The PDK used here is ASAP7 with modified .lib files: the timing, capacitance and power values were changed, while the .lef, .gds and wire RC files are unchanged. All results below are for the modified .lib, and differ from what the original PDK gives.

$ cat src/rtl/inst_queue_pkg.sv
// Shared types for the fetch/decode decoupling queue.
package inst_queue_pkg;

  localparam int REG_BUS_W    = 32;
  localparam int INST_ADDR_W  = 32;

  typedef struct packed {
    logic [INST_ADDR_W-1:0] pc;
    logic [REG_BUS_W-1:0]   inst;
    logic [REG_BUS_W-1:0]   except_type;
  } fetch_entry_t;

endpackage

$ cat src/rtl/inst_queue.sv
// Fetch-to-decode instruction FIFO. Entries are {pc, inst, except_type};
// a flush discards everything queued. Head is a combinational read.
module inst_queue
  import inst_queue_pkg::*;
#(
  parameter  int DEPTH = 4,
  localparam int PTR_W = $clog2(DEPTH)
) (
  input  logic                   clk,
  input  logic                   rst,
  input  logic                   flush,
  input  logic                   in_valid,
  input  logic [INST_ADDR_W-1:0] in_pc,
  input  logic [REG_BUS_W-1:0]   in_inst,
  input  logic [REG_BUS_W-1:0]   in_except_type,
  output logic                   in_ready,
  output logic                   out_valid,
  output logic [INST_ADDR_W-1:0] out_pc,
  output logic [REG_BUS_W-1:0]   out_inst,
  output logic [REG_BUS_W-1:0]   out_except_type,
  input  logic                   out_ready,
  output logic [PTR_W:0]         count
);

  localparam logic [PTR_W-1:0] PTR_ONE  = PTR_W'(1);
  localparam logic [PTR_W:0]   CNT_ONE  = (PTR_W+1)'(1);
  localparam logic [PTR_W:0]   CNT_FULL = (PTR_W+1)'(DEPTH);

  fetch_entry_t     mem [DEPTH];
  fetch_entry_t     head;
  logic [PTR_W-1:0] rd_ptr;
  logic [PTR_W-1:0] wr_ptr;
  logic             push;
  logic             pop;

  // Handshake qualification; a flush suppresses both sides of the cycle.
  always_comb begin
    in_ready  = (count != CNT_FULL);
    out_valid = (count != '0);
    push      = in_valid & in_ready & ~flush;
    pop       = out_valid & out_ready & ~flush;
  end

  // Head entry is read straight out of storage; stale when empty.
  always_comb begin
    head            = mem[rd_ptr];
    out_pc          = head.pc;
    out_inst        = head.inst;
    out_except_type = head.except_type;
  end

  // Write pointer advances on each accepted push, wrapping at PTR_W bits.
  always_ff @(posedge clk or negedge rst) begin
    if (!rst)       wr_ptr <= '0;
    else if (flush) wr_ptr <= '0;
    else if (push)  wr_ptr <= wr_ptr + PTR_ONE;
  end

  // Read pointer advances on each pop.
  always_ff @(posedge clk or negedge rst) begin
    if (!rst)       rd_ptr <= '0;
    else if (flush) rd_ptr <= '0;
    else if (pop)   rd_ptr <= rd_ptr + PTR_ONE;
  end

  // Occupancy: simultaneous push and pop leave it unchanged.
  always_ff @(posedge clk or negedge rst) begin
    if (!rst)               count <= '0;
    else if (flush)         count <= '0;
    else if (push && !pop)  count <= count + CNT_ONE;
    else if (pop && !push)  count <= count - CNT_ONE;
  end

  // Storage write; contents survive a flush, only reset clears them.
  always_ff @(posedge clk or negedge rst) begin
    if (!rst) begin
      for (int i = 0; i < DEPTH; i++) mem[i] <= '0;
    end else if (push) begin
      mem[wr_ptr] <= '{pc: in_pc, inst: in_inst, except_type: in_except_type};
    end
  end

endmodule
$ cat config.mk
export PLATFORM = asap7
export DESIGN_NAME = inst_queue
export DESIGN_NICKNAME = d
export VERILOG_FILES = /design/src/rtl/inst_queue_pkg.sv /design/src/rtl/inst_queue.sv
export SDC_FILE = /design/constraint.sdc
export NUM_CORES = 1
export LEC_CHECK = 0
export ABC_AREA = 0
export ABC_CLOCK_PERIOD_IN_PS = 390
export BUFFER_PORTS_ARGS = -buffer_cell BUFx3_ASAP7_75t_R
export CORE_UTILIZATION = 50
export CORNER = WC
export DETAILED_ROUTE_END_ITERATION = 10
export HOLD_SLACK_MARGIN = 5.0
export PLACE_DENSITY = 0.73
export REMOVE_ABC_BUFFERS = 1
export SLEW_MARGIN = 20
export SYNTH_ARGS = -nofsm -noshare
export SYNTH_HDL_FRONTEND = slang
export SYNTH_SLANG_ARGS = --single-unit
export WC_NLDM_LIB_FILES = /design/modified/asap7sc7p5t_AO_RVT_SS_nldm_211120.lib /design/modified/asap7sc7p5t_INVBUF_RVT_SS_nldm_220122.lib /design/modified/asap7sc7p5t_OA_RVT_SS_nldm_211120.lib /design/modified/asap7sc7p5t_SIMPLE_RVT_SS_nldm_211120.lib /design/modified/asap7sc7p5t_SEQ_RVT_SS_nldm_220123.lib
$ cat constraint.sdc
# times in ps, capacitances in fF
create_clock -name clk -period 390 [get_ports clk]
set_input_delay 78 -clock clk [delete_from_list [all_inputs] [get_ports clk]]
set_output_delay 78 -clock clk [all_outputs]
set_load 2 [all_outputs]
$ cat asap7_excerpts/config.mk
# Excerpt of asap7/config.mk
# A value set with ?= is a default, which the design's own settings replace.
export DONT_USE_CELLS          = *x1p*_ASAP7* *xp*_ASAP7*
export DONT_USE_CELLS          += SDF* ICG*
export IO_PLACER_H             ?= M4
export IO_PLACER_V             ?= M5
export PLACE_DENSITY ?= 0.60
export MIN_ROUTING_LAYER       ?= M2
export MIN_CLK_ROUTING_LAYER   ?= M4
export MAX_ROUTING_LAYER       ?= M7
$ cat asap7_excerpts/tech.lef
# Excerpt of asap7/lef/asap7_tech_1x_201209.lef
LAYER M1
  TYPE ROUTING ;
  DIRECTION VERTICAL ;
  PITCH 0.036 ;
  WIDTH 0.018 ;
END M1
LAYER M2
  TYPE ROUTING ;
  DIRECTION HORIZONTAL ;
  WIDTH 0.018 ;
  PITCH 0.045 0.036 ;
END M2
LAYER M3
  TYPE ROUTING ;
  DIRECTION VERTICAL ;
  PITCH 0.036 ;
  WIDTH 0.018 ;
END M3
LAYER M4
  TYPE ROUTING ;
  DIRECTION HORIZONTAL ;
  PITCH 0.048 ;
  WIDTH 0.024 ;
END M4
LAYER M5
  TYPE ROUTING ;
  DIRECTION VERTICAL ;
  PITCH 0.048 ;
  WIDTH 0.024 ;
END M5
LAYER M6
  TYPE ROUTING ;
  DIRECTION HORIZONTAL ;
  PITCH 0.064 ;
  WIDTH 0.032 ;
END M6
LAYER M7
  TYPE ROUTING ;
  DIRECTION VERTICAL ;
  PITCH 0.064 ;
  WIDTH 0.032 ;
  TYPE ROUTING ;
  DIRECTION VERTICAL ;
END M7
# Excerpt of asap7/lef/asap7sc7p5t_28_R_1x_220121a.lef
SITE asap7sc7p5t
  CLASS CORE ;
  SIZE 0.054 BY 0.270 ;
END asap7sc7p5t
$ cat asap7_excerpts/setRC.tcl
# Excerpt of asap7/setRC.tcl
# kohm/um and fF/um, for estimates until the routed wires are extracted.
set_layer_rc -layer M2 -resistance 4.62311E-02 -capacitance 1.84542E-01
set_layer_rc -layer M3 -resistance 3.63251E-02 -capacitance 1.53955E-01
set_layer_rc -layer M4 -resistance 2.03083E-02 -capacitance 1.89434E-01
set_layer_rc -layer M5 -resistance 1.93005E-02 -capacitance 1.71593E-01
set_layer_rc -layer M6 -resistance 1.18619E-02 -capacitance 1.76146E-01
set_layer_rc -layer M7 -resistance 1.25311E-02 -capacitance 1.47030E-01
set_wire_rc -signal -resistance 3.23151E-02 -capacitance 1.73323E-01
set_wire_rc -clock -resistance 5.13971E-02 -capacitance 1.44549E-01
$ cat asap7_excerpts/modified/cells.lib
/* modified .lib: these are not the original PDK's values */
/* Excerpt of the modified library that the flow read. Cells: for some kinds of gate, the type with
   the most instances after synthesis of run 1. It also covers part of the worst setup path after
   layout of run 1. Some of that path's arcs have their delay table, with only the index points near
   the path's slews and loads. Of an arc's conditions, only those that set its delay on the path are
   kept. The other tables are samples, cut to their first index points. Units and nominal
   conditions, the same in each file, are given once. Everything else is left out. */
/* /design/modified/asap7sc7p5t_AO_RVT_SS_nldm_211120.lib (modified) */
library (asap7sc7p5t_AO_RVT_SS_nldm_211120) {
  delay_model : table_lookup;
  capacitive_load_unit (1,ff);
  leakage_power_unit : "1pW";
  time_unit : "1ps";
  voltage_unit : "1V";
  nom_voltage : 0.63;
  lu_table_template (delay_template_7x7_x1) {
    variable_1 : input_net_transition;
    variable_2 : total_output_net_capacitance;
  }
  power_lut_template (power_template_7x7_x1) {
    variable_1 : input_transition_time;
    variable_2 : total_output_net_capacitance;
  }
  cell (AO21x1_ASAP7_75t_R) {
    area : 0.08748;
    leakage_power () {
      value : 4052.75;
    }
    pin (Y) {
      direction : output;
      function : "(A1 * A2) + (B)";
      timing () {
        related_pin : "B";
        timing_sense : positive_unate;
        timing_type : combinational;
        when : "(!A1 * A2)";
        cell_fall (delay_template_7x7_x1) {
          index_1 ("10, 20, 40");
          index_2 ("1.44, 2.88");
          values ( \
            "27.8836, 33.8338", \
            "29.6503, 35.6007", \
            "33.1822, 39.1515" \
          );
        }
      }
      internal_power () {
        related_pin : "B";
        when : "(!A1 * !A2)";
        rise_power (power_template_7x7_x1) {
          index_1 ("5, 10");
          index_2 ("0.72, 1.44");
          values ( \
            "0.0553202, 0.0571349", \
            "0.0537177, 0.0556027" \
          );
        }
      }
    }
    pin (A1) {
      direction : input;
      capacitance : 0.591682;
    }
    pin (A2) {
      direction : input;
      capacitance : 0.60749;
    }
    pin (B) {
      direction : input;
      capacitance : 0.608512;
    }
  }
}
/* /design/modified/asap7sc7p5t_INVBUF_RVT_SS_nldm_220122.lib (modified) */
library (asap7sc7p5t_INVBUF_RVT_SS_nldm_211120) {
  lu_table_template (delay_template_7x7_x1) {
    variable_1 : input_net_transition;
    variable_2 : total_output_net_capacitance;
  }
  cell (BUFx10_ASAP7_75t_R) {
    area : 0.20412;
    pin (Y) {
      direction : output;
      function : "A";
      timing () {
        related_pin : "A";
        timing_sense : positive_unate;
        timing_type : combinational;
        cell_rise (delay_template_7x7_x1) {
          index_1 ("40, 80");
          index_2 ("23.04, 46.08");
          values ( \
            "59.0673, 76.2405", \
            "72.4271, 89.5689" \
          );
        }
      }
    }
    pin (A) {
      direction : input;
      capacitance : 1.44939;
    }
  }
  cell (BUFx12f_ASAP7_75t_R) {
    area : 0.26244;
    pin (Y) {
      direction : output;
      function : "A";
      timing () {
        related_pin : "A";
        timing_sense : positive_unate;
        timing_type : combinational;
        cell_rise (delay_template_7x7_x1) {
          index_1 ("80, 160");
          index_2 ("5.76, 11.52, 23.04");
          values ( \
            "46.3243, 50.7979, 58.6282", \
            "60.4487, 65.298, 73.366" \
          );
        }
      }
    }
    pin (A) {
      direction : input;
      capacitance : 2.80677;
    }
  }
  cell (BUFx2_ASAP7_75t_R) {
    area : 0.0729;
    leakage_power () {
      value : 2338.52;
    }
    pin (Y) {
      direction : output;
      function : "A";
    }
    pin (A) {
      direction : input;
      capacitance : 0.653385;
    }
  }
  cell (BUFx3_ASAP7_75t_R) {
    area : 0.08748;
    pin (Y) {
      direction : output;
      function : "A";
      timing () {
        related_pin : "A";
        timing_sense : positive_unate;
        timing_type : combinational;
        cell_fall (delay_template_7x7_x1) {
          index_1 ("10, 20, 40");
          index_2 ("1.44, 2.88");
          values ( \
            "29.0752, 32.8004", \
            "33.095, 36.8239", \
            "40.7431, 44.4436" \
          );
        }
      }
    }
    pin (A) {
      direction : input;
      capacitance : 0.758142;
    }
  }
  cell (INVx1_ASAP7_75t_R) {
    area : 0.04374;
    leakage_power () {
      value : 1350.67;
    }
    pin (Y) {
      direction : output;
      function : "!A";
      timing () {
        related_pin : "A";
        timing_sense : negative_unate;
        timing_type : combinational;
        cell_rise (delay_template_7x7_x1) {
          index_1 ("5, 10");
          index_2 ("0.72, 1.44, 2.88");
          values ( \
            "8.64435, 12.7223, 20.7745", \
            "10.1838, 14.2898, 22.3513" \
          );
        }
      }
    }
    pin (A) {
      direction : input;
      capacitance : 0.775546;
    }
  }
}
/* /design/modified/asap7sc7p5t_OA_RVT_SS_nldm_211120.lib (modified) */
library (asap7sc7p5t_OA_RVT_SS_nldm_211120) {
  lu_table_template (delay_template_7x7_x1) {
    variable_1 : input_net_transition;
    variable_2 : total_output_net_capacitance;
  }
  cell (OA211x2_ASAP7_75t_R) {
    area : 0.11664;
    pin (Y) {
      direction : output;
      function : "(A1 * B * C) + (A2 * B * C)";
      timing () {
        related_pin : "B";
        timing_sense : positive_unate;
        timing_type : combinational;
        when : "(A1 * A2 * C)";
        cell_fall (delay_template_7x7_x1) {
          index_1 ("5, 10, 20");
          index_2 ("1.44, 2.88");
          values ( \
            "36.8728, 41.2184", \
            "38.0582, 42.4159", \
            "40.3, 44.6559" \
          );
        }
      }
    }
    pin (A1) {
      direction : input;
      capacitance : 0.466094;
    }
    pin (A2) {
      direction : input;
      capacitance : 0.495845;
    }
    pin (B) {
      direction : input;
      capacitance : 0.37589;
    }
    pin (C) {
      direction : input;
      capacitance : 0.386411;
    }
  }
  cell (OA21x2_ASAP7_75t_R) {
    area : 0.10206;
    leakage_power () {
      value : 5390.67;
    }
    pin (Y) {
      direction : output;
      function : "(A1 * B) + (A2 * B)";
    }
    pin (A1) {
      direction : input;
      capacitance : 0.528395;
    }
    pin (A2) {
      direction : input;
      capacitance : 0.559212;
    }
    pin (B) {
      direction : input;
      capacitance : 0.547556;
    }
  }
}
/* /design/modified/asap7sc7p5t_SIMPLE_RVT_SS_nldm_211120.lib (modified) */
library (asap7sc7p5t_SIMPLE_RVT_SS_nldm_211120) {
  lu_table_template (delay_template_7x7_x1) {
    variable_1 : input_net_transition;
    variable_2 : total_output_net_capacitance;
  }
  power_lut_template (power_template_7x7_x1) {
    variable_1 : input_transition_time;
    variable_2 : total_output_net_capacitance;
  }
  cell (AND4x1_ASAP7_75t_R) {
    area : 0.10206;
    leakage_power () {
      value : 1590.91;
    }
    pin (Y) {
      direction : output;
      function : "(A * B * C * D)";
      timing () {
        related_pin : "A";
        timing_sense : positive_unate;
        timing_type : combinational;
        cell_rise (delay_template_7x7_x1) {
          index_1 ("5, 10, 20");
          index_2 ("0.72, 1.44, 2.88");
          values ( \
            "36.0481, 42.0414, 52.2119", \
            "37.0035, 42.9755, 53.0701", \
            "39.1627, 45.1399, 55.2485" \
          );
        }
      }
      internal_power () {
        related_pin : "D";
        rise_power (power_template_7x7_x1) {
          index_1 ("5, 10, 20");
          index_2 ("0.72, 1.44");
          values ( \
            "0.0753747, 0.0774608", \
            "0.0736745, 0.075564", \
            "0.0711223, 0.0730413" \
          );
        }
      }
    }
    pin (A) {
      direction : input;
      capacitance : 0.591775;
    }
    pin (B) {
      direction : input;
      capacitance : 0.546707;
    }
    pin (C) {
      direction : input;
      capacitance : 0.542821;
    }
    pin (D) {
      direction : input;
      capacitance : 0.563335;
    }
  }
  cell (NAND2x1_ASAP7_75t_R) {
    area : 0.08748;
    leakage_power () {
      value : 2406.96;
    }
    pin (Y) {
      direction : output;
      function : "(!A) + (!B)";
      timing () {
        related_pin : "B";
        timing_sense : negative_unate;
        timing_type : combinational;
        cell_fall (delay_template_7x7_x1) {
          index_1 ("20, 40");
          index_2 ("0.72, 1.44");
          values ( \
            "12.014, 15.2427", \
            "15.5075, 19.9412" \
          );
        }
      }
    }
    pin (A) {
      direction : input;
      capacitance : 0.924899;
    }
    pin (B) {
      direction : input;
      capacitance : 0.924444;
    }
  }
  cell (NOR2x1_ASAP7_75t_R) {
    area : 0.08748;
    leakage_power () {
      value : 2218.15;
    }
    pin (Y) {
      direction : output;
      function : "(!A * !B)";
      timing () {
        related_pin : "A";
        timing_sense : negative_unate;
        timing_type : combinational;
        cell_rise (delay_template_7x7_x1) {
          index_1 ("5, 10, 20");
          index_2 ("0.72, 1.44, 2.88");
          values ( \
            "11.0163, 14.6899, 21.9569", \
            "12.3057, 16.0065, 23.3033", \
            "14.5377, 18.2662, 25.6075" \
          );
        }
      }
    }
    pin (A) {
      direction : input;
      capacitance : 1.09064;
    }
    pin (B) {
      direction : input;
      capacitance : 1.10856;
    }
  }
  cell (OR4x1_ASAP7_75t_R) {
    area : 0.10206;
    leakage_power () {
      value : 2458.42;
    }
    pin (Y) {
      direction : output;
      function : "(A) + (B) + (C) + (D)";
      timing () {
        related_pin : "A";
        timing_sense : positive_unate;
        timing_type : combinational;
        cell_rise (delay_template_7x7_x1) {
          index_1 ("5, 10, 20");
          index_2 ("0.72, 1.44, 2.88");
          values ( \
            "13.1466, 16.4745, 22.85", \
            "14.4246, 17.7531, 24.1634", \
            "16.8358, 20.1713, 26.5075" \
          );
        }
      }
    }
    pin (A) {
      direction : input;
      capacitance : 0.626006;
    }
    pin (B) {
      direction : input;
      capacitance : 0.576164;
    }
    pin (C) {
      direction : input;
      capacitance : 0.571614;
    }
    pin (D) {
      direction : input;
      capacitance : 0.593189;
    }
  }
  cell (TIEHIx1_ASAP7_75t_R) {
    area : 0.04374;
    leakage_power () {
      value : 1.67021;
    }
    pin (H) {
      direction : output;
      function : "1";
    }
  }
  cell (XNOR2x2_ASAP7_75t_R) {
    area : 0.16038;
    leakage_power () {
      value : 5871.13;
    }
    pin (Y) {
      direction : output;
      function : "(A * B) + (!A * !B)";
      timing () {
        related_pin : "A";
        timing_sense : positive_unate;
        timing_type : combinational;
        when : "B";
        cell_rise (delay_template_7x7_x1) {
          index_1 ("5, 10, 20");
          index_2 ("1.44, 2.88");
          values ( \
            "19.9801, 23.6674", \
            "20.8092, 24.4979", \
            "22.4435, 26.1254" \
          );
        }
      }
    }
    pin (A) {
      direction : input;
      capacitance : 1.01948;
    }
    pin (B) {
      direction : input;
      capacitance : 0.970434;
    }
  }
}
/* /design/modified/asap7sc7p5t_SEQ_RVT_SS_nldm_220123.lib (modified) */
library (asap7sc7p5t_SEQ_RVT_SS_nldm_220123) {
  lu_table_template (delay_template_7x7) {
    variable_1 : input_net_transition;
    variable_2 : total_output_net_capacitance;
  }
  power_lut_template (passive_power_template_7x1) {
    variable_1 : input_transition_time;
  }
  cell (DFFASRHQNx1_ASAP7_75t_R) {
    area : 0.37908;
    leakage_power () {
      value : 8849.7;
    }
    pin (QN) {
      direction : output;
      function : "IQN";
      timing () {
        related_pin : "CLK";
        timing_sense : non_unate;
        timing_type : rising_edge;
        cell_rise (delay_template_7x7) {
          index_1 ("20, 40");
          index_2 ("2.88, 5.76, 11.52");
          values ( \
            "88.2403, 107.43, 140.791", \
            "94.1906, 113.388, 146.802" \
          );
        }
      }
    }
    pin (CLK) {
      direction : input;
      capacitance : 0.603235;
      internal_power () {
        when : "(!D * !RESETN * !SETN * !QN)";
        rise_power (passive_power_template_7x1) {
          index_1 ("5, 10, 20");
          values ( \
            "0.199532, 0.198054, 0.195714" \
          );
        }
      }
    }
    pin (D) {
      direction : input;
      capacitance : 0.733657;
    }
    pin (RESETN) {
      direction : input;
      capacitance : 0.978595;
    }
    pin (SETN) {
      direction : input;
      capacitance : 1.42671;
    }
    ff (IQN,IQNN) {
      clear : "!SETN";
      clocked_on : "CLK";
      next_state : "!D";
      preset : "!RESETN";
    }
  }
}
Results with the modified .lib:
=== The excerpt's cells in the synthesized netlist of run 1 ===
{| class="wikitable"
|+ Instances and area
! cell !! count !! area of all instances (um^2)
|-
| INVx1 || 394 || 17.234
|-
| DFFASRHQNx1 || 391 || 148.220
|-
| AND4x1 || 288 || 29.393
|-
| AO21x1 || 285 || 24.932
|-
| BUFx2 || 189 || 13.778
|-
| OR4x1 || 98 || 10.002
|-
| NAND2x1 || 98 || 8.573
|-
| OA21x2 || 97 || 9.900
|-
| OA211x2 || 96 || 11.197
|-
| NOR2x1 || 96 || 8.398
|-
| BUFx12f || 20 || 5.249
|-
| BUFx3 || 16 || 1.400
|-
| XNOR2x2 || 2 || 0.321
|-
| TIEHIx1 || 1 || 0.044
|-
| types not in the excerpt (18) || 229 || 24.305
|-
| all cells || 2300 || 312.945
|}

=== Slew, load and delay along the final worst setup path of run 1 ===
With extracted wires. A load is pins plus wire; the timer also models wire resistance, so a delay can differ from the table's value at that load.

* Path kind: register -> output
* Clock arrival at the launching flip-flop: 164.0 ps

{| class="wikitable"
|+ Arcs
! cell !! arc !! edge in and out !! input wire delay (ps) !! input transition (ps) !! load capacitance (fF) !! cell delay (ps) !! arrival at the output (ps)
|-
| DFFASRHQNx1 || CLK->QN || rise->rise || 0.0 || 35.5 || 3.02 || 93.7 || 257.7
|-
| BUFx10 || A->Y || rise->rise || 0.2 || 55.6 || 31.40 || 61.1 || 319.0
|-
| BUFx12f || A->Y || rise->rise || 21.8 || 93.8 || 16.16 || 55.7 || 396.5
|-
| NAND2x1 || B->Y || rise->fall || 2.0 || 33.7 || 0.50 || 13.2 || 411.7
|-
| OA211x2 || B->Y || fall->fall || 0.0 || 13.6 || 0.65 || 36.5 || 448.2
|-
| AO21x1 || B->Y || fall->fall || 0.0 || 14.2 || 2.35 || 32.1 || 480.3
|-
| BUFx3 || A->Y || fall->fall || 0.6 || 24.7 || 2.25 || 36.9 || 517.8
|}

* Data arrival time: 518.1 ps
* Data required time: 312.0 ps
* Slack: -206.1 ps

Results with the modified .lib:
==> out/metrics.yaml, run 1 <==
status: "complete, but fails checks"
violations: "setup timing"
final.setup_skew_ps: 20.7
clk-insertion-delay-late_ps: 164
tightestPinTransition_ps: 268
start_util_pct: 50.5
die_h_microns: 27.0
viasPerCell: 7.77
synth-seq-area-share_pct: 47.4
drtIter0Drc: 739
crit_fanout: 18
peakVddDrop_v: 0.00328
setup_viol_count_final: 486
placed_area_sq_um: 347
drt-wirelength-per-cell_microns: 2.54
antennaDiodeCount: 0
synth_area_sq_um: 313
fin_crit_sh_pct: 153
drv_slew: 0
root_buffer: "BUFx8"
cts_tree: "done"
area_growth_syn_to_layout_pct: 26.1
overflow: 0
fp.dieW_microns: 27.0
die_area_sq_um: 730
drive_above_1_share_pct: 34.1
syn_inst: 2300
clock-sinks: 391
worstReg2RegEnd: "mem[28]"
slew_headroom_pct: 16.4
wirelength_microns: 8340
cp-start-kind: "register"
rr_worst_depth: 10
grt_pass1_vias: 22600
critPathTopFamily: "buffers and inverters"
power_density_mw_per_mm2: 7320
r2r-start: "count[0]"
total_leakage_power_nw: 8200
crit_arrival_ps: 518
final_util_pct: 63.7
port_buffers: 201
num_rows: 92
critPathBufInv: 3
worst_slack_ps: -206
cts_max_path_buffers: 3
hp-class: "in2async"
path_clk_slew_ps: 37
maxCapViolCount: 0
finalInstanceArea_sq_um: 395
grt_pass1_wl_microns: 12200
ys_ff_latch: 391
rsz0062_at_grt: "yes"
r2r_slack_ps: -106
synth_area_leader_cell: "DFFASRHQNx1"
io_pins: 202
place_hpwl_microns: 4580
critical-path-max-stage-delay_ps: 94
synth_area_per_cell_sq_um: 0.136
hold_viol: 0
numCtsBuffers: 22
grt.total_usage_pct: 12.6
coreArea_sq_um: 620
htree_num_levels: 1
path_cells: "BUFx10 > BUFx12f > NAND2x1 > OA211x2 > AO21x1 > BUFx3"
fmax_mhz: 1680
drcViolationCount: 0
required_ps: 312
post-route-min-period_ps: 596
synth.distinct_cells: 32
antenna_left: 0
drt_first_pass_iters: 4
yosysTopAreaCellShare_pct: 47.4
vias: 25500
cp_slowest_cell: "DFFASRHQNx1"
path_class: "reg2out"
grt_max_degree: 125
place_congestion: 0.576
nets: 3187
crit_path_end_kind: "output pin"
synthTopCellsByArea: "DFFASRHQNx1 (47%), AND4x1 (9.4%), AO21x1 (8.0%)"
synth_warnings: 1
[per-layer routing]
layer  GRT usage (%)  vias up  wire, microns  share of wire [%]
M1                 -     9040              -                  -
M2              31.3    14000           2790                 33
M3              26.0     2336           4150                 50
M4              2.70      187           1240                 15
M5              1.58        0            163                2.0
M6                 0        0              0                  0
M7                 0        -              0                  0
[where the power goes]
part / internal (W) / switching (W) / leakage, nW
Combinational: 0.000433 / 0.000539 / 6090
Clock: 0.000310 / 0.000421 / 226
Sequential: 0.00102 / 0.000153 / 1870
[cell type report]
| cell class | count | area (sq um) |
|---|---|---|
| Clock buffer | 31 | 7.79 |
| Clock inverter | 8 | 0.875 |
| Fill cell | 3036 | 225 |
| Inverter | 395 | 17.5 |
| Multi-Input combinational cell | 1283 | 126 |
| Sequential cell | 391 | 148 |
| Tap cell | 184 | 5.37 |
| Tie cell | 391 | 17.1 |
| Timing Repair Buffer | 602 | 71.4 |
[registers in the layout, indices dropped and copies added, names as in the netlist]
signal  cells
mem       384
count       3
rd_ptr      2
wr_ptr      2
[cells by family (layout without fill, tap and decap cells)]
family | after synthesis | after routing | synth area share (%)
xor+xnor | 2 | 2 | 0.102
other cells | 1 | 391 | 0.0140
compound gates | 686 | 686 | 21.6
buf+inv | 626 | 1036 | 12.4
simple gates | 594 | 595 | 18.5
flops | 391 | 391 | 47.4
[cell usage after synthesis (all sizes together)]
library cell    n
AND4          288
AO21          485
OA21           97
OAI21           2
AOI211          1
AO211           1
AND2            3
NOR2           96
XNOR2           2
OR4            98
AO221           1
NAND2          98
BUF           231
AND3            6
NOR3            1
AOI221          1
AOI21           2
TIEHI           1
INV           395
DFFASRHQN     391
OA211          96
OR3             4
[worst max-delay path by stage]
stage	start	to	depth (start not counted)
after floorplan	wr_ptr[1]	mem[0]	3
after global placement	rd_ptr[0]	out_pc[20]	6
after detailed placement	rd_ptr[0]	out_pc[20]	6
after CTS	rd_ptr[0]	out_except_type[4]	6
after global routing	rd_ptr[0]	out_pc[8]	6
final	rd_ptr[0]	out_except_type[21]	6
[metrics by stage]
| step | std cells | total power (W) | setup slack, ps | hold slack [ps] | setup TNS [ps] |
|---|---|---|---|---|---|
| 3_5_place_dp | 2943 | 0.00207 | -26.6 | 85.5 | -2922 |
| 5_1_grt | 3285 | 0.00297 | -221 | 10.9 | -47975 |
| 4_1_cts | 3212 | 0.00284 | -198 | 11.1 | -34298 |
| 6_report | 3285 | 0.00289 | -206 | 15.0 | -44367 |
| 3_3_place_gp | 2943 | 0.00206 | -24.4 | 85.1 | -2413 |
| 2_1_floorplan | 2459 | 0.00188 | -1930 | 53.7 | -903591 |
[what timing repair did]
item / CTS / global route
pin swaps: 19 / 24
hold endpoints to repair: 451 / 0
cloned: 9 / 39
hold buffers: 210 / 0
endpoints found under the setup margin: 372 / 486
setup buffers: 11 / 35
[cells in the final DEF (no fill, tap or decap), types with 10 or more instances in the layout]
cell and instances:
TIEHIx1 391, BUFx10 10, OA211x2 96, OA21x2 97, BUFx12f 61, BUFx16f 29
NOR2x1 96, AO21x2 200, BUFx4f 11, NAND2x1 94, OR4x1 98, BUFx3 212
AO21x1 285, BUFx24 12, AND4x1 288, BUFx6f 55, INVx1 388, DFFASRHQNx1 391
BUFx2 229
[worst reg2reg max path, stage delays in order (launching register included)]
cell,delay [ps]
DFFASRHQNx1,92
AND2x4,38
BUFx6f,28
AOI211x1,32
BUFx6f,51
BUFx12f,36
AND3x4,46
BUFx12f,41
BUFx6f,34
BUFx12f,28
OA21x2,29
Power figures use the tool's default switching activity.
==> run 2, diff against run 1 <==
--- a/config.mk
+++ b/config.mk
@@ -8,12 +8,12 @@
 export ABC_AREA = 0
 export ABC_CLOCK_PERIOD_IN_PS = 390
 export BUFFER_PORTS_ARGS = -buffer_cell BUFx3_ASAP7_75t_R
+export CORE_MARGIN = 2
 export CORE_UTILIZATION = 50
 export CORNER = WC
 export DETAILED_ROUTE_END_ITERATION = 10
 export HOLD_SLACK_MARGIN = 5.0
 export PLACE_DENSITY = 0.73
-export REMOVE_ABC_BUFFERS = 1
 export SLEW_MARGIN = 20
 export SYNTH_ARGS = -nofsm -noshare
 export SYNTH_HDL_FRONTEND = slang
Results with the modified .lib:
==> run 2 against run 1 <==
Net effect:
- the flow still finishes with violations (setup timing)
- largest cell class unchanged
- sequential share of layout area up 1.5 points
- worst hold slack worse by 3.9 ps
- die area up 15%
- setup slack better by 8.1 ps
- clock power down 2.9%
- global-route usage down 1.3 points
- utilization down 2.4 points
==> out/metrics.yaml, run 2 (same netlist as run 1, synthesis figures left out) <==
drt-wirelength-per-cell_microns: 2.53  # -0.21%
hp-class: "in2async"
die_area_sq_um: 842  # +15%
seqCellArea_sq_um: 148  # unchanged
post-route-min-period_ps: 588  # -8.10 ps
cts_max_path_buffers: 3  # unchanged
grt_pass1_wl_microns: 12500  # +2.5%
drtIter0Drc: 760  # +2.8%
wirelength_microns: 8190  # -1.8%
maxCapViolCount: 0  # unchanged
status: "complete, but fails checks"
cp-start-kind: "register"
crit_arrival_ps: 510  # -8 ps
clock-sinks: 391  # unchanged
power_density_mw_per_mm2: 7470  # +2.1%
reg_top3: "mem: 384 flops, count: 3 flops"
die_h_microns: 29.0  # +7.4%
fmax_mhz: 1700  # +1.4%
hold_viol: 0  # unchanged
overflow: 0  # unchanged
setup_viol_count_final: 486  # unchanged
multi_input_comb_area_sq_um: 126  # -0.25%
most-common-layout-cells: "DFFASRHQNx1 (391), TIEHIx1 (391), INVx1 (388), AND4x1 (288), AO21x1 (285)"
regMostFlops: "mem"
violations: "setup timing"
worst_slack_ps: -198  # +8.09 ps
final_cells: 3231  # -1.6%
grt_max_degree: 157  # +26%
cts_tree: "done"
drt_first_pass_iters: 4  # unchanged
tightestPinTransition_ps: 211  # -57.0 ps
drive_above_1_share_pct: 32.9  # -1.2 points
crit_fanout: 9  # -9
vias: 25200  # -1.2%
antennaDiodeCount: 0  # unchanged
place_congestion: 0.572  # -0.68%
io_pins: 202  # unchanged
antenna_left: 0  # unchanged
routed-wl-m4_microns: 1150  # -7.7%
clk-insertion-delay-late_ps: 163  # about the same
crit_path_end_kind: "output pin"
wl_m3_microns: 4020  # -3.2%
drt-m2-wl_microns: 2780  # -0.18%
largest_reg_flops: 384  # unchanged
drcViolationCount: 0  # unchanged
place_hpwl_microns: 4930  # +7.7%
area_growth_syn_to_layout_pct: 21.3
root_buffer: "BUFx8"
nets: 3133  # -1.7%
grt.total_usage_pct: 11.3  # -1.3 points
peakVddDrop_v: 0.00338  # +3.1%
drv_slew: 0  # unchanged
final.setup_skew_ps: 19.0  # -1.70 ps
slew_headroom_pct: 34.1  # +18 points
num_rows: 92  # unchanged
numCtsBuffers: 22  # unchanged
placed_cells: 2954  # +0.37%
top_layer: "M5"
rsz0062_at_grt: "yes"
port_buffers: 201  # unchanged
final_util_pct: 61.2  # -2.4 points
total_leakage_power_nw: 7540  # -8.0%
fillers: 3065  # +0.96%
grt_pass1_vias: 22300  # -1.3%
required_ps: 312  # about the same
coreArea_sq_um: 620  # unchanged
fp.dieW_microns: 29.0  # +7.4%
path_class: "reg2out"
viasPerCell: 7.80  # +0.44%
fin_crit_sh_pct: 151  # -2.1 points
htree_num_levels: 1  # unchanged
power_w: 0.00284  # -1.8%
start_util_pct: 50.5  # unchanged
path_clk_slew_ps: 32  # -5 ps
preCtsSetupSlack_ps: -27.5  # -0.875 ps
==> run 2: cell count changes in the layout (fill, tap and decap cells not counted), sizes merged <==
cell | previous run | this run
OR3 | 5 | 4
CKINVDC | 1 | 0
INV | 402 | 405
BUF | 633 | 578
==> run 2: metrics by stage <==
| step | hold slack (ps) | setup TNS, ps | instance area, sq um |
|---|---|---|---|
| finish | 11.1 | -33020 | 380 |
| global route | 5.88 | -37972 | 380 |
| CTS | 10.7 | -26908 | 378 |
| detailed placement | 85.1 | -1337 | 348 |
| global placement | 85.4 | -1359 | 348 |
| floorplan | 53.7 | -1792 | 330 |
==> run 2: what timing repair did <==
| action | 4_1_cts | 5_1_grt |
|---|---|---|
| pin swaps | 3 | 48 |
| setup buffers | 12 | 0 |
| endpoints found under the hold margin | 439 | 0 |
| cloned | 15 | 1 |
| setup endpoints to repair | 221 | 486 |
| hold buffers | 209 | 0 |
==> run 2: worst paths after layout <==
path / start / endpoint / slack (ps) / cells past startpoint
worst max-delay path: rd_ptr[0] / out_except_type[15] / -198 / 7
min in group clk: flush / wr_ptr[1] / 15 / 4
max in group asynchronous: rst / mem[174] / 284 / 3
worst min register to register: mem[6] / mem[6] / 85 / 2
worst max register to register: wr_ptr[0] / mem[180] / -92 / 4
worst min-delay path: rst / mem[229] / 11 / 3
==> run 2: final cells by class <==
class	count	area share (%)
flip-flops and latches	391	39.1
repair buffers	549	15.1
clock buffers	29	1.96
multi-input cells	1282	33.2
well taps	184	1.41
tie cells	391	4.51
clock inverters	10	0.188
inverters	395	4.61
==> run 2: report_power, final <==
group	total, W	switching, W	internal (W)	leakage (nW)
clock	0.000710	0.000411	0.000298	215
combinational	0.000947	0.000531	0.000411	5450
sequential	0.00118	0.000154	0.00102	1870
==> run 2: routing by layer <==
| metal | vias up | GRT usage [%] |
|---|---|---|
| M2 | 13900 | 27.5 |
| M1 | 8930 | - |
| M7 | - | 0 |
| M3 | 2203 | 23.3 |
| M6 | 0 | 0 |
| M4 | 199 | 2.61 |
| M5 | 0 | 1.80 |
==> run 2: critical path, cell delays in order (launching register included) <==
cell	delay, ps
DFFASRHQNx1	87
BUFx2	49
BUFx12f	43
BUFx24	50
NAND2x1	11
OA211x2	37
AO21x1	29
BUFx3	36
==> run 3, diff against run 2 <==
--- a/config.mk
+++ b/config.mk
@@ -6,7 +6,7 @@
 export NUM_CORES = 1
 export LEC_CHECK = 0
 export ABC_AREA = 0
-export ABC_CLOCK_PERIOD_IN_PS = 390
+export ABC_CLOCK_PERIOD_IN_PS = 520
 export BUFFER_PORTS_ARGS = -buffer_cell BUFx3_ASAP7_75t_R
 export CORE_MARGIN = 2
 export CORE_UTILIZATION = 50
==> constraint.sdc (replaced) <==
# times in ps, capacitances in fF
create_clock -name clk -period 520 [get_ports clk]
set_input_delay 104 -clock clk [delete_from_list [all_inputs] [get_ports clk]]
set_output_delay 104 -clock clk [all_outputs]
set_load 2 [all_outputs]
Results with the modified .lib:
==> run 3 against run 2 <==
Net effect:
- via count down 1.6%
- the run ends with slew limit, setup timing unresolved
- routed wire length up 2.4%
- clock power down 24%
- largest power group unchanged
- highest routed layer unchanged
- register-to-register slack better by 78 ps
- clock skew up 2.8 ps
- final area down 3.5%
- global-route usage up 0.22 points
- flip-flop and latch count unchanged
- die area unchanged
- sequential power down 25%
==> out/metrics.yaml, run 3 (same netlist as run 1, synthesis figures left out) <==
status: "complete, but fails checks"
violations: "slew limit, setup timing"
cp-startpoint: "rd_ptr[0]"
die_h_microns: 29.0  # unchanged
regMostFlops: "mem"
clk-insertion-delay-late_ps: 165  # +2 ps
power_density_mw_per_mm2: 5810  # -22%
start_util_pct: 50.5  # unchanged
r2r_slack_ps: -14  # +77 ps
drtIter0Drc: 897  # +18%
worst_slack_ps: -100  # +97.8 ps
crit_path_end_kind: "output pin"
most-common-layout-cells: "INVx1 (391), DFFASRHQNx1 (391), TIEHIx1 (391), AND4x1 (288), AO21x1 (285)"
fmax_mhz: 1610
hold_viol: 0  # unchanged
rr_worst_depth: 3  # -1
cp_slowest_cell: "DFFASRHQNx1"
drt-wirelength-per-cell_microns: 2.72  # +7.3%
antenna_left: 0  # unchanged
largest_reg_flops: 384  # unchanged
drv_slew: 91  # +91
fp.dieW_microns: 29.0  # unchanged
place_hpwl_microns: 4640  # -6.0%
final.setup_skew_ps: 21.8  # +2.79 ps
root_buffer: "BUFx8"
crit_arrival_ps: 516  # +6 ps
cts_tree: "done"
wirelength_microns: 8390  # +2.4%
worstReg2RegEnd: "mem[231]"
critical-path-max-stage-delay_ps: 103  # +16 ps
wl_m3_microns: 4120  # +2.5%
path_clk_slew_ps: 33  # about the same
crit_fanout: 6  # -3
setup_viol_count_final: 124  # -74%
hp-class: "in2reg"
placed_cells: 2899  # -1.9%
drcViolationCount: 0  # unchanged
r2r-start: "wr_ptr[1]"
clock-sinks: 391  # unchanged
drt-m2-wl_microns: 2820  # +1.2%
required_ps: 416  # +104 ps
port_buffers: 201  # unchanged
io_pins: 202  # unchanged
die_area_sq_um: 842  # unchanged
final_cells: 3085  # -4.5%
antennaDiodeCount: 0  # unchanged
overflow: 0  # unchanged
grt_pass1_wl_microns: 12600  # +0.95%
cp-start-kind: "register"
endpoint: "out_pc[12]"
fin_crit_sh_pct: 119
viasPerCell: 8.04  # +3.0%
htree_num_levels: 1  # unchanged
place_congestion: 0.560  # -2.1%
numCtsBuffers: 22  # unchanged
total_leakage_power_nw: 7220  # -4.3%
reg_top3: "mem: 384 flops, count: 3 flops"
drt_first_pass_iters: 4  # unchanged
maxCapViolCount: 0  # unchanged
fin_setup_tns_ps: -9000  # +24020 ps
grt.total_usage_pct: 11.5  # +0.22 points
drive_above_1_share_pct: 29.5  # -3.3 points
routed-wl-m4_microns: 1240  # +7.9%
path_cells: "BUFx6f > BUFx12f > BUFx16f > NAND2x2 > OA211x2 > AO21x1 > BUFx3"
cts_max_path_buffers: 3  # unchanged
tightestPinTransition_ps: 488  # +277 ps
coreArea_sq_um: 620  # unchanged
area_growth_syn_to_layout_pct: 17.0
path_class: "reg2out"
peakVddDrop_v: 0.00246  # -27%
grt_pass1_vias: 21900  # -2.0%
grt_max_degree: 189  # +20%
post-route-min-period_ps: 620
rsz0062_at_grt: "yes"
vias: 24800  # -1.6%
nets: 2986  # -4.7%
slew_headroom_pct: -52.5  # -87 points
num_rows: 92  # unchanged
==> run 3: worst min-delay path by stage <==
stage	cells after the start	from	to
4_1_cts	4	in_valid	count[0]
3_3_place_gp	2	mem[68]	mem[68]
5_1_grt	4	in_except_type[11]	mem[107]
2_1_floorplan	0	rst	count[0]
3_5_place_dp	2	mem[76]	mem[76]
6_report	4	out_ready	count[2]
==> run 3: timing repair <==
item,4_1_cts,5_1_grt
hold buffers,106,1
pin swaps,1,5
endpoints found under the hold margin,450,1
setup buffers,5,3
setup endpoints to repair,96,97
gates cloned,24,2
==> run 3: where the power goes <==
group / switching, W / leakage, nW / internal, W / total [W]
Clock: 0.000313 / 221 / 0.000226 / 0.000539
Combinational: 0.000398 / 5120 / 0.000298 / 0.000701
Sequential: 0.000116 / 1870 / 0.000768 / 0.000886
Total: 0.000827 / 7220 / 0.00129 / 0.00213
==> run 3: through the flow <==
step,setup slack (ps),util [%],power [W],hold WS [ps],cell area (sq um)
after floorplan,92.6,-,0.00138,79.7,330
after global placement,54.5,54.9,0.00154,85.4,340
after detailed placement,53.8,54.9,0.00154,85.4,340
after CTS,-101,58.7,0.00212,7.54,364
after global routing,-112,59.1,0.00219,9.10,366
final,-100,59.1,0.00213,18.5,366
==> run 3: critical path, delay by kind of cell, from the launching register on <==
kind,cells,cell delay [ps]
AOI/OAI and AO/OA,2,64
buffers and inverters,4,166
DFF,1,103
and+or+nand+nor,1,12
==> run 3: final cells by class <==
| type | count | area, sq um |
|---|---|---|
| tap | 184 | 5.37 |
| clock inverter | 12 | 0.860 |
| multi-input combinational | 1282 | 126 |
| sequential | 391 | 148 |
| timing repair inverter | 1 | 0.0583 |
| timing repair buffer | 401 | 43.6 |
| fill | 3241 | 253 |
| tie | 391 | 17.1 |
| inverter | 395 | 17.4 |
| clock buffer | 28 | 7.44 |
==> run 3: per-layer routing <==
layer | part of all wire [%] | up-vias | track usage, %
M5 | 2.6 | 0 | 1.66
M3 | 49 | 2243 | 23.6
M7 | 0 | - | 0
M1 | - | 8637 | -
M4 | 15 | 191 | 2.84
M2 | 34 | 13700 | 28.2
M6 | 0 | 0 | 0
